==> config.mk <==
export PLATFORM = asap7
export DESIGN_NAME = segment_reader_flat
export DESIGN_NICKNAME = d
export VERILOG_FILES = /design/src/rtl/segment_reader_if.sv /design/src/rtl/segment_reader.sv /design/src/flat_wrapper.sv
export SDC_FILE = /design/constraint.sdc
export NUM_CORES = 1
export LEC_CHECK = 0
export BUFFER_PORTS_ARGS = -buffer_cell BUFx2_ASAP7_75t_R
export CORE_ASPECT_RATIO = 1.75
export CORE_MARGIN = 3
export CORE_UTILIZATION = 40
export CORNER = BC
export DETAILED_ROUTE_END_ITERATION = 10
export MAX_ROUTING_LAYER = M5
export PLACE_DENSITY = 0.58
export SYNTH_ARGS = -nofsm -noshare
export SYNTH_HDL_FRONTEND = slang
export SYNTH_SLANG_ARGS = --single-unit
==> constraint.sdc <==
# times in ps, capacitances in fF
create_clock -name clk -period 690 [get_ports clk]
set_input_delay 138 -clock clk [delete_from_list [all_inputs] [get_ports clk]]
set_output_delay 138 -clock clk [all_outputs]
set_load 0.5 [all_outputs]
==> src/rtl/segment_reader_if.sv <==
// Bundle of the observed 7-segment drive and the decoded results.
//   segment     : observed drive {g,f,e,d,c,b,a}, 1 = lit
//   digit       : last accepted legal digit (0..9)
//   digit_valid : last accepted pattern is a legal digit
//   new_digit   : one-cycle pulse on acceptance of a new legal digit
//   up_pulse / down_pulse / jump_pulse : one-cycle step classification
//   bad_pattern : last accepted pattern is illegal
//   up_count / down_count : saturating event counts
// slave is the reader side, master is the side that drives segment.
interface segment_reader_if;
  logic [6:0] segment;
  logic [3:0] digit;
  logic       digit_valid;
  logic       new_digit;
  logic       up_pulse;
  logic       down_pulse;
  logic       jump_pulse;
  logic       bad_pattern;
  logic [7:0] up_count;
  logic [7:0] down_count;

  modport master (
    output segment,
    input  digit, digit_valid, new_digit, up_pulse, down_pulse, jump_pulse,
    input  bad_pattern, up_count, down_count
  );

  modport slave (
    input  segment,
    output digit, digit_valid, new_digit, up_pulse, down_pulse, jump_pulse,
    output bad_pattern, up_count, down_count
  );
endinterface

==> src/rtl/segment_reader.sv <==
// Debounces an observed 7-segment drive and decodes it into a digit, with
// step classification (up / down / jump) and saturating up/down event counts.
//   clk : rising-edge clock
//   rst : asynchronous active-high reset
//   bus : segment_reader_if.slave (segment in; decoded results out)
module segment_reader #(
  parameter int unsigned STABLE_CYCLES = 2
) (
  input logic             clk,
  input logic             rst,
  segment_reader_if.slave bus
);

  localparam logic [3:0] StableCnt = 4'(STABLE_CYCLES);

  typedef enum logic [1:0] {StInit, StTrack, StBad} state_e;

  state_e     state_q, state_d;
  logic [6:0] sample_q;
  logic [3:0] run_q, run_d;
  logic [6:0] acc_q, acc_d;
  logic [3:0] digit_q, digit_d;
  logic       new_q, new_d;
  logic       up_q, up_d;
  logic       down_q, down_d;
  logic       jump_q, jump_d;
  logic [7:0] up_cnt_q, up_cnt_d;
  logic [7:0] dn_cnt_q, dn_cnt_d;

  logic       same;
  logic       reach;
  logic       accept;
  logic       legal;
  logic [3:0] dec;
  logic [3:0] nxt_digit;
  logic [3:0] prv_digit;

  always_comb begin
    legal = 1'b1;
    dec   = 4'd0;
    unique case (bus.segment)
      7'h3F: dec = 4'd0;
      7'h06: dec = 4'd1;
      7'h5B: dec = 4'd2;
      7'h4F: dec = 4'd3;
      7'h66: dec = 4'd4;
      7'h6D: dec = 4'd5;
      7'h7D: dec = 4'd6;
      7'h07: dec = 4'd7;
      7'h7F: dec = 4'd8;
      7'h6F: dec = 4'd9;
      default: legal = 1'b0;
    endcase
  end

  assign same = (bus.segment == sample_q);

  always_comb begin
    run_d = run_q;
    if (!same) begin
      run_d = 4'd1;
    end else if (run_q < StableCnt) begin
      run_d = run_q + 4'd1;
    end
  end

  // Reaching the threshold happens once per run: a saturated counter on an
  // unchanged sample is not a fresh arrival.
  assign reach  = (run_d == StableCnt) && !(same && (run_q == StableCnt));
  assign accept = reach && ((state_q == StInit) || (bus.segment != acc_q));

  assign nxt_digit = (digit_q == 4'd9) ? 4'd0 : digit_q + 4'd1;
  assign prv_digit = (digit_q == 4'd0) ? 4'd9 : digit_q - 4'd1;

  always_comb begin
    state_d  = state_q;
    acc_d    = acc_q;
    digit_d  = digit_q;
    new_d    = 1'b0;
    up_d     = 1'b0;
    down_d   = 1'b0;
    jump_d   = 1'b0;
    up_cnt_d = up_cnt_q;
    dn_cnt_d = dn_cnt_q;
    if (accept) begin
      acc_d = bus.segment;
      if (!legal) begin
        state_d = StBad;
      end else begin
        state_d = StTrack;
        digit_d = dec;
        new_d   = 1'b1;
        unique case (state_q)
          StTrack: begin
            if (dec == nxt_digit) begin
              up_d = 1'b1;
            end else if (dec == prv_digit) begin
              down_d = 1'b1;
            end else begin
              jump_d = 1'b1;
            end
          end
          default: ;
        endcase
      end
    end
    if (up_d && (up_cnt_q != 8'hFF)) up_cnt_d = up_cnt_q + 8'd1;
    if (down_d && (dn_cnt_q != 8'hFF)) dn_cnt_d = dn_cnt_q + 8'd1;
  end

  always_ff @(posedge clk or posedge rst) begin
    if (rst) begin
      state_q  <= StInit;
      sample_q <= 7'h00;
      run_q    <= 4'd0;
      acc_q    <= 7'h00;
      digit_q  <= 4'd0;
      new_q    <= 1'b0;
      up_q     <= 1'b0;
      down_q   <= 1'b0;
      jump_q   <= 1'b0;
      up_cnt_q <= 8'd0;
      dn_cnt_q <= 8'd0;
    end else begin
      state_q  <= state_d;
      sample_q <= bus.segment;
      run_q    <= run_d;
      acc_q    <= acc_d;
      digit_q  <= digit_d;
      new_q    <= new_d;
      up_q     <= up_d;
      down_q   <= down_d;
      jump_q   <= jump_d;
      up_cnt_q <= up_cnt_d;
      dn_cnt_q <= dn_cnt_d;
    end
  end

  assign bus.digit       = digit_q;
  assign bus.digit_valid = (state_q == StTrack);
  assign bus.bad_pattern = (state_q == StBad);
  assign bus.new_digit   = new_q;
  assign bus.up_pulse    = up_q;
  assign bus.down_pulse  = down_q;
  assign bus.jump_pulse  = jump_q;
  assign bus.up_count    = up_cnt_q;
  assign bus.down_count  = dn_cnt_q;

endmodule

==> src/flat_wrapper.sv <==
// flat-port wrapper written by rule: the top's interface ports become plain ports
module segment_reader_flat 
#(
  parameter int unsigned STABLE_CYCLES = 2
)
  (clk, rst, bus_segment, bus_digit, bus_digit_valid, bus_new_digit, bus_up_pulse, bus_down_pulse, bus_jump_pulse, bus_bad_pattern, bus_up_count, bus_down_count);
  segment_reader_if bus_i ();
  input logic clk;
  input logic rst;
  input wire logic [$bits(bus_i.segment)-1:0] bus_segment;
  output wire logic [$bits(bus_i.digit)-1:0] bus_digit;
  output wire logic [$bits(bus_i.digit_valid)-1:0] bus_digit_valid;
  output wire logic [$bits(bus_i.new_digit)-1:0] bus_new_digit;
  output wire logic [$bits(bus_i.up_pulse)-1:0] bus_up_pulse;
  output wire logic [$bits(bus_i.down_pulse)-1:0] bus_down_pulse;
  output wire logic [$bits(bus_i.jump_pulse)-1:0] bus_jump_pulse;
  output wire logic [$bits(bus_i.bad_pattern)-1:0] bus_bad_pattern;
  output wire logic [$bits(bus_i.up_count)-1:0] bus_up_count;
  output wire logic [$bits(bus_i.down_count)-1:0] bus_down_count;
  assign bus_i.segment = bus_segment;
  assign bus_digit = bus_i.digit;
  assign bus_digit_valid = bus_i.digit_valid;
  assign bus_new_digit = bus_i.new_digit;
  assign bus_up_pulse = bus_i.up_pulse;
  assign bus_down_pulse = bus_i.down_pulse;
  assign bus_jump_pulse = bus_i.jump_pulse;
  assign bus_bad_pattern = bus_i.bad_pattern;
  assign bus_up_count = bus_i.up_count;
  assign bus_down_count = bus_i.down_count;
  segment_reader #(.STABLE_CYCLES(STABLE_CYCLES)) u_core (.clk(clk), .rst(rst), .bus(bus_i));
endmodule
### Yosys cells after proc, flatten, opt, wreduce, memory -nomap -nowiden

Index checks and enable logic that the tools add are counted.

| word-level totals | value |
|---|---|
| input port bits | 9 |
| word-level logic and storage cells | 72 |
| ROM bits | 0 |
| RAM bits | 0 |
| bits in latches | 0 |
| memories | 0 |
| flip-flop bits (word level) | 44 |
| output and inout bits | 26 |

| operators by class | value |
|---|---|
| shift operators | 0 |
| mux-type cells | 23 |
| multipliers | 0 |
| equal/unequal tests | 21 |
| magnitude comparators | 1 |
| bitwise operators | 0 |
| reductions and logical operators | 11 |
| divide/modulo/power cells | 0 |
| $add $sub $neg | 5 |

Operator list:

| kind | number |
|---|---|
| 7-bit == test (second input constant) | 7 |
| 4-bit one-hot mux with 9 select lines | 1 |
| 1-bit 2-to-1 mux | 17 |
| 8-bit by 1-bit adder with 8-bit output (second input constant) | 2 |
| 4-bit 2-to-1 mux | 4 |
| 8-bit inequality test (second input constant) | 2 |
| 7-bit by 3-bit == test with 1-bit output (second input constant) | 2 |
| 10-bit OR reduction | 1 |
| 4-bit by 1-bit adder with 4-bit output (second input constant) | 2 |
| 4-bit by 2-bit == test with 1-bit output (second input constant) | 2 |
| 4-bit == test | 2 |
| 7-bit by 6-bit == test with 1-bit output (second input constant) | 1 |
| 7-bit == test | 1 |
| 7-bit inequality test | 1 |
| 1-bit logical AND | 5 |
| 4-bit == test (second input constant) | 1 |
| 4-bit zero test | 1 |
| 4-bit by 2-bit < comparator with 1-bit output (second input constant) | 1 |
| 4-bit by 1-bit subtractor with 4-bit output (second input constant) | 1 |
| 2-bit by 1-bit == test with 1-bit output (second input constant) | 1 |
| 2-bit == test (second input constant) | 1 |
| 2-bit zero test | 1 |
| 2-bit 2-to-1 mux | 1 |
| 2-bit AND reduction | 1 |
| other kinds (2) | 2 |

### Depth between registers and ports, before layout

Gate-level depths: netlist of run 1.

| depth | value |
|---|---|
| word-level depth | 9 |
| depth in mapped cells | 11 |
| depth with buffers taken out | 9 |

### Worst setup path after synthesis of run 1

Ideal clock, no wire load.

| timing | value |
|---|---|
| path kind | input to register |
| from | input bus_segment[2] |
| to | register u_core.up_cnt_q[3], in the netlist u_core.bus.up_count[3] |
| library setup time | 15.2 ps |
| path slack | 309.9 ps |
| stages on the path | 10 |
| data required time | 674.8 ps |
| path buffers | 2 |
| data arrival time | 364.9 ps |
| cell sequence | BUFx6f > XOR2x1 > AND5x1 > OR3x2 > XOR2x1 > OR4x1 > OR5x1 > BUFx6f > OR4x1 > XNOR2x1 |

| on the way | value |
|---|---|
| longest elaborated chain between the ends | 8 |
| elaborated cells on any way between the ends | 28 |
| classes of those cells | 14 x eq/ne; 7 x mux; 7 x reduce/logical |

Ends and longest elaborated chain:

| element | line | source |
|---|---|---|
| from (decl) | flat_wrapper.sv:10 | `input wire logic [$bits(bus_i.segment)-1:0] bus_segment;` |
| 7-bit == test / 7-bit by 3-bit == test with 1-bit output (equally long branches) | segment_reader.sv:41 | `unique case (bus.segment)` |
| 4-bit one-hot mux with 9 select lines | segment_reader.sv:41 |  |
| 4-bit == test | segment_reader.sv:95 | `if (dec == nxt_digit) begin` |
| 1-bit 2-to-1 mux | segment_reader.sv:95 |  |
| 1-bit 2-to-1 mux | segment_reader.sv:93 | `unique case (state_q)` |
| 1-bit 2-to-1 mux | segment_reader.sv:87 | `if (!legal) begin` |
| 1-bit 2-to-1 mux * | segment_reader.sv:85 | `if (accept) begin` |
| 1-bit logical AND * | segment_reader.sv:107 | `if (up_d && (up_cnt_q != 8'hFF)) up_cnt_d = up_cnt_q + 8'd1;` |
| to (signal assigned) | segment_reader.sv:134 | `up_cnt_q <= up_cnt_d;` |
| to (decl) | segment_reader.sv:27 | `logic [7:0] up_cnt_q, up_cnt_d;` |

Mark *: on every way between the ends. The rest lies on a longest branch, timed or not.
A chain may end at the register's enable or synchronous reset.

### Worst setup path in the final report of run 1

| timing | value |
|---|---|
| from | input bus_segment[4] |
| to | register u_core.up_cnt_q[3], in the netlist u_core.bus.up_count[3] |

The elaborated chain is that of the path after synthesis.

==> reports/summary.txt, run 1 <==
Slew at the pin with the worst max-slew slack = 103 ps
CTS Hold Bufs = 0
Clock Skew = 3.31 ps
CTS HTree Levels = 2
Maxcap violations = 0
Final Max Tran Viols = 0
Detailed placement HPWL = 573 um
DRT Pass-1 Iters = 2
DRT Wirelength = 719 um
# rows = 46
Crit-path cells = BUFx2, XOR2x1, AND5x1, OR3x2, XOR2x1, OR4x1, OR5x1, OR4x1, XNOR2x1
Wire length per cell = 1.75 um
GRT Resource Usage Total = 4.52%
Area after DPL = 43.4 um2
Post-route DRC = 0
RSZ-0062 raised after global routing = no
Synth area leaders = DFFASRHQNx1 (44%), XNOR2x2 (8.1%), INVx1 (4.1%)
Via Count = 2,289
Fin crit share = 53.6%
Yosys top cell area share = 44.2%
Setup CP Type = in -> reg
DRT antenna net count = 0
Netlist Area Pre-Place = 37.7 um2
Final-stage net count = 328
Syn-to-layout area delta = 16.7%
Total die area = 251 um2
Initial Utilization = 41.6%
Design Area, Final = 44.0 um2
Port bufs = 34
Filler Cells Inserted = 500
Max stage delay on crit path = 56 ps
Worst setup EP type = flop
VDD IR max = 1120 uV
Vias in the first global route = 2,186
Clock root buffer = BUFx4
Slowest cell on crit path = OR5x1
Crit start category = input pin
Slew margin rel. = 67.8%
Post-CTS Setup Inserts = 0
Data arrival, critical path = 399 ps
Synth cell types = 39
Tmin final = 369 ps
TNS Setup = 0 ps
Req. time, crit path = 719 ps
GP Congestion = 0.565
Post_cts resized = 0
FF/Latch Area = 16.7 um2
Leakage = 24.2 nW
Syn. warnings = 1
1st-iter DRT viols = 55
Most used DFF post-synth = DFFASRHQNx1
Setup violations, final = 0
Pin count of the biggest net entering global routing = 45
Worst-path clk slew = 19 ps
Inserted Clock Buffers = 5
Longest Clk Path Bufs = 2
First-pass GRT wire length = 1130 um
GRT overflow = 0
Fraction of registers with async set/reset = 100%
Hold WC Path Type = reg -> reg
Worst skew pair latency = 44 ps
Chip Height = 18.8 um
Synthesized area per cell = 0.153 um2
Status = complete, no violations
Yosys top cell by area = DFFASRHQNx1
Antenna diode count = 0
IO Pins = 35
Core area = 90.5 um2
Fmax = 2710 MHz
Crit-path max FO = 9
Clk sinks = 44
Vias/cell = 5.57
Die W = 13.3 um
FF+latch count, synth = 44
Register area share after synthesis = 44.2%
Pwr dens = 4070 nW/um2
Mapped Cells = 247
Final Hold Viols = 0
CTS tree = built
Multi-input logic area = 17.8 um2
CP Buf/Inv Count = 1
Fraction of layout cells with a size suffix above 1 = 35.1%
Crit path max-delay family = simple AND/OR/NAND/NOR gates
cell families after synthesis:
kind of cell,Yosys count,synth area share (%)
XOR/XNOR,36,15.7
AO/OA/AOI/OAI,33,9.20
adder cells (fa/ha/maj),1,0.348
AND/OR/NAND/NOR,81,22.0
flip-flops,44,44.2
buffers and inverters,51,8.43
other,1,0.116
path summary, 6_finish.rpt:
kind,depth (start not counted),endpoint,slack [ps],startpoint
setup / recovery,9,u_core.bus.up_count[3],321,bus_segment[4]
hold / removal,1,u_core.run_q[1],39,u_core.run_q[1]
setup reg to reg,8,u_core.bus.up_count[3],383,u_core.bus.digit[3]
hold reg to reg,1,u_core.run_q[1],39,u_core.run_q[1]
max in group asynchronous,3,u_core.sample_q[1],542,rst
min in group asynchronous,3,u_core.run_q[3],123,rst
synthesized netlist by cell type, types with 2 or more instances:
library cell  instances
DFFASRHQNx1          44
AO21x1               10
NOR2x1                9
NAND2x1              13
BUFx3                 3
INVx2                 3
BUFx2                 3
XNOR2x2              19
AND4x1                7
OR4x2                 2
XOR2x1                2
AND3x1                8
OR2x2                 2
OR3x2                 3
NOR3x1                2
XOR2x2                8
AND2x2               12
XNOR2x1               7
OR3x1                 4
BUFx6f                6
INVx1                35
OA211x2               2
OR4x1                 8
AND5x1                5
OA21x2               14
AOI21x1               3
sequential cells by signal (all words and copies together), names as in the netlist:
register               flops
u_core.bus.down_count      8
u_core.bus.up_count        8
u_core.acc_q               7
u_core.sample_q            7
u_core.bus.digit           4
u_core.run_q               4
u_core.state_q             2
u_core.bus.down_pulse      1
u_core.bus.jump_pulse      1
u_core.bus.new_digit       1
u_core.bus.up_pulse        1
where the power goes:
group	internal, mW	switching, mW
clock network	0.0190	0.0319
registers	0.0791	0.00605
logic	0.0238	0.0194
stage by stage:
step / worst slack (ps) / utilization [%] / power (mW) / cells / hold WS (ps)
global route: 315 / 48.6 / 0.185 / 411 / 40.5
finish: 321 / 48.6 / 0.179 / 411 / 39.2
detailed placement: 277 / 47.9 / 0.131 / 404 / 39.4
floorplan: 310 / - / 0.126 / 290 / 37.4
global placement: 279 / 47.9 / 0.131 / 404 / 38.8
CTS: 322 / 48.6 / 0.181 / 411 / 39.5
layer usage:
metal | track usage, % | up-vias | wire length (um)
M1 | - | 890 | -
M2 | 6.23 | 1299 | 239
M3 | 7.87 | 80 | 407
M4 | 1.51 | 20 | 51
M5 | 1.07 | 0 | 20
M6 | - | 0 | 0
M7 | - | - | 0
cell type report:
cell class              instances  area share, %
inverters                      38           3.88
well taps                      92           6.09
tie cells                      44           4.37
clock buffers                   5           1.16
flip-flops and latches         44           37.9
repair buffers                 35           5.83
clock inverters                 2          0.331
multi-input cells             151           40.4
placed cells by master (no fill, tap or decap), drive strengths merged:
cell       instances
AOI221             1
XNOR2             26
AND2              12
OR5                1
INV               40
OAI21              1
NAND2             14
OA211              2
OR3                7
OAI22              1
AND3               8
OA21              14
NOR3               3
NAND3              1
AND4               8
MAJ                1
AND5               6
XOR2              10
DFFASRHQN         44
AO21              10
AOI21              3
NOR2               9
OR4               10
OR2                2
TIEHI             44
AO32               1
BUF               40
worst reg2reg max path, stage by stage, from the launching register on:
cell	delay, ps
DFFASRHQNx1	58
INVx1	29
OR4x1	19
AND4x1	24
XNOR2x2	25
OR4x1	36
OR5x1	56
OR4x1	36
XNOR2x1	10
Note: power is estimated with default switching activity, not from simulation.
==> inputs of run 2 (changes only) <==
clock period = 370 ps   (was 690 ps; I/O delays follow)
==> reports/summary.txt, run 2 (synthesized netlist as in run 1, its figures left out) <==
Clock Skew = 2.56 ps
Vias in the first global route = 2,168
Final Hold Viols = 0
Leakage = 24.5 nW
DRT antenna net count = 0
Post_cts resized = 0
Req. time, crit path = 400 ps
RSZ-0062 raised after global routing = no
Slew margin rel. = 57.7%
Slowest cell on crit path = DFFASRHQNx1
Slew at the pin with the worst max-slew slack = 135 ps
CTS tree = built
DRT Pass-1 Iters = 2
Fin crit share = 82.9%
Worst setup EP type = flop
First-pass GRT wire length = 1120 um
Syn-to-layout area delta = 17.4%
Post-CTS Setup Inserts = 0
FF/Latch Area = 16.7 um2
Inserted Clock Buffers = 5
Clk sinks = 44
Area after DPL = 43.4 um2
GRT Resource Usage Total = 4.48%
Core area = 90.5 um2
CP dominant cell by count = OR4x1
Die W = 13.3 um
Data arrival, critical path = 337 ps
TNS Setup = 0 ps
GRT overflow = 0
Maxcap violations = 0
DRT Wirelength = 691 um
Fmax = 3260 MHz
Initial Utilization = 41.6%
Multi-input logic area = 17.8 um2
Chip Height = 18.8 um
Port bufs = 34
Final Max Tran Viols = 0
Post-route DRC = 0
Pwr dens = 7880 nW/um2
Setup CP Type = reg -> reg
GP Congestion = 0.566
Pin count of the biggest net entering global routing = 24
Antenna diode count = 0
Crit-path max FO = 8
Total power = 0.349 mW
Fraction of layout cells with a size suffix above 1 = 35.3%
Setup violations, final = 0
CTS Hold Bufs = 0
FF-to-FF Start = u_core.bus.digit[1]
1st-iter DRT viols = 59
Via Count = 2,221
IO Pins = 35
Tmin final = 307 ps
Most frequent cells in the layout = DFFASRHQNx1 (44), TIEHIx1 (44), INVx1 (35), BUFx2 (34), XNOR2x2 (19)
Detailed placement HPWL = 568 um
Crit start category = flop
DP Worst Slack = 24.8 ps
Total die area = 251 um2
Worst hold start = bus_segment[3]
Status = complete, no violations
Design Area, Final = 44.3 um2
Filler Cells Inserted = 493
Crit-path cells = INVx1, OR3x1, AND4x1, XNOR2x2, OR4x1, OR5x1, OR4x1, XNOR2x1
Longest Clk Path Bufs = 2
Max stage delay on crit path = 66 ps
Hold WC Path Type = in -> reg
Wire length per cell = 1.68 um
Crit path launch = u_core.bus.digit[1]
Post-route setup slack = 63.1 ps
Final-stage net count = 329
Clock root buffer = BUFx4
Util after Layout = 48.9%
Worst-path clk slew = 18 ps
# rows = 46
VDD IR max = 2150 uV
Vias/cell = 5.39
CTS HTree Levels = 2
Worst skew pair latency = 43 ps
-- run 2: critical path: cells and delay by family, from the launching register on --
kind | cells | cell delay, ps
DFF | 1 | 66
xor gates and xnor gates | 2 | 36
and+or+nand+nor | 5 | 163
buffers and inverters | 1 | 25
-- run 2: power by group --
group / internal [mW] / switching, mW / total, mW
sequential: 0.148 / 0.0112 / 0.159
combinational: 0.0444 / 0.0356 / 0.0800
clock: 0.0524 / 0.0578 / 0.110
total: 0.244 / 0.105 / 0.349
-- run 2: metrics by stage --
step | hold WS (ps) | std cells
final | 37.2 | 412
after global routing | 35.1 | 412
after CTS | 35.8 | 412
after detailed placement | 39.2 | 405
after global placement | 38.9 | 405
after floorplan | 37.4 | 290
-- run 2: layout make-up --
cell class	instances	share of cell area, %
clock inverters	1	0.198
clock buffers	6	1.68
tie cells	44	4.35
multi-input cells	151	40.2
repair buffers	36	5.99
well taps	92	6.06
flip-flops and latches	44	37.7
inverters	38	3.85
-- run 2: path summary, 6_finish.rpt --
path	slack, ps	cells past startpoint	endpoint
min in group asynchronous	59	2	u_core.bus.up_count[5]
hold / removal	37	1	u_core.sample_q[3]
max in group asynchronous	238	3	u_core.bus.digit[2]
setup / recovery	63	8	u_core.bus.up_count[6]
hold reg to reg	39	1	u_core.run_q[1]
setup reg to reg	63	8	u_core.bus.up_count[6]
-- run 2: per-layer routing --
layer,wire (um),GRT usage (%)
M2,235,6.16
M5,22,1.21
M6,0,-
M3,388,7.80
M4,45,1.35
M7,0,-
==> inputs of run 3 (changes only) <==
PLACE_DENSITY = 0.6   (was 0.58)
clock period = 260 ps   (was 370 ps; I/O delays follow)
==> reports/summary.txt, run 3 (synthesized netlist as in run 1, its figures left out) <==
Pwr dens = 10,800 nW/um2
Chip Height = 18.8 um
DRT Wirelength = 747 um
Post-placement cell count = 441
Maxcap violations = 0
M2 wire length = 252 um
Final Hold Viols = 0
Antenna diode count = 0
First-pass GRT wire length = 1210 um
Vias in the first global route = 2,407
Slew at the pin with the worst max-slew slack = 120 ps
Tmin final = 264 ps
Post-route setup slack = -4.37 ps
DR WL M3 = 419 um
Worst setup EP type = flop
Hold WC Path Type = in -> reg
Slew margin rel. = 62.4%
Syn-to-layout area delta = 29.2%
Most frequent cells in the layout = DFFASRHQNx1 (44), TIEHIx1 (44), BUFx3 (40), BUFx2 (34), INVx1 (33)
Die W = 13.3 um
Clock Skew = 2.94 ps
Worst skew pair latency = 43 ps
DRT antenna net count = 0
Fmax = 3780 MHz
GRT overflow = 0
CTS tree = built
Vias/cell = 5.39
Total power = 0.525 mW
IO Pins = 35
Worst reg2reg path depth = 9
Longest Clk Path Bufs = 2
Detailed placement HPWL = 609 um
Core area = 90.5 um2
WHS = 14.5 ps
CTS HTree Levels = 2
Port bufs = 34
Crit start category = flop
Status = finished, violations left
Setup CP Type = reg -> reg
Failing checks = setup timing
VDD IR max = 3020 uV
Initial Utilization = 41.6%
Total die area = 251 um2
DRT Pass-1 Iters = 4
Clock root buffer = BUFx4
Via Count = 2,453
Clk sinks = 44
Inserted Clock Buffers = 5
GRT Resource Usage Total = 4.79%
Fraction of layout cells with a size suffix above 1 = 43.8%
Data arrival, critical path = 295 ps
Wire length per cell = 1.64 um
Final-stage net count = 371
# rows = 46
Finished Layout Cells = 455
Final Max Tran Viols = 0
Worst-path clk slew = 19 ps
Fin crit share = 102%
Post-route DRC = 0
Worst Hold Path Cells = 1
DP Worst Slack = -41.0 ps
M4 wire length = 55 um
Pin count of the biggest net entering global routing = 45
1st-iter DRT viols = 38
RSZ-0062 raised after global routing = yes
Crit-path max FO = 8
GP Congestion = 0.564
Leakage = 30.1 nW
Req. time, crit path = 291 ps
Setup violations, final = 2
==> run 3: cell count changes in the layout (fill, tap and decap cells not counted), sizes merged <==
cell / previous run / this run
BUF: 42 / 85
==> run 3: critical path, stage by stage, from the launching register on <==
cell and delay, ps:
DFFASRHQNx1 55, INVx2 14, OR3x1 13, AND4x1 24, XNOR2x2 26, OR4x1 28
OR5x1 31, BUFx6f 17, OR4x1 30, XNOR2x1 10
==> run 3: layout make-up <==
class	count	area, um2
multi-input combinational	151	18.2
sequential	44	16.7
fill	485	41.8
tap	92	2.68
clock buffer	7	0.860
inverter	38	1.76
tie	44	1.92
timing repair buffer	78	6.56
clock inverter	1	0.0729
==> run 3: path summary, 6_finish.rpt <==
| check | startpoint | endpoint | slack (ps) |
|---|---|---|---|
| min in group asynchronous | rst | u_core.bus.down_count[5] | 31 |
| worst min register to register | u_core.run_q[1] | u_core.run_q[1] | 38 |
| worst min-delay path | bus_segment[1] | u_core.sample_q[1] | 15 |
| worst max-delay path | u_core.bus.digit[2] | u_core.bus.up_count[6] | -4 |
| worst max register to register | u_core.bus.digit[2] | u_core.bus.up_count[6] | -4 |
| max in group asynchronous | rst | u_core.sample_q[4] | 196 |
==> run 3: report_power, final <==
part           total (mW)  switching [mW]  internal [mW]  leakage, nW
registers           0.225          0.0151          0.210         5.07
logic               0.133          0.0574         0.0756         24.3
clock network       0.166          0.0835         0.0827        0.734
==> run 3: metal layers <==
metal	vias up	share of wire, %	track usage (%)
M7	-	0	-
M6	0	0	-
M5	0	2.5	1.17
M4	22	7.4	1.52
M3	76	56	8.20
M2	1381	34	6.81
M1	974	-	-
==> run 3: timing repair <==
| action | in CTS | in global routing |
|---|---|---|
| endpoints found under the hold margin | 0 | 0 |
| gates resized for setup | 1 | 2 |
| pin swaps | 10 | 6 |
| setup endpoints to repair | 5 | 14 |
| setup buffers | 4 | 2 |
| hold buffers | 0 | 0 |
==> run 3: per-stage QoR <==
stage          setup TNS [ps]  cell area [um2]  utilization (%)
2_1_floorplan            -233             40.3                -
3_3_place_gp             -582             47.0             51.9
3_5_place_dp             -587             47.0             51.9
4_1_cts                 -15.9             48.3             53.4
5_1_grt                 -34.8             48.7             53.8
6_report                -6.35             48.7             53.8
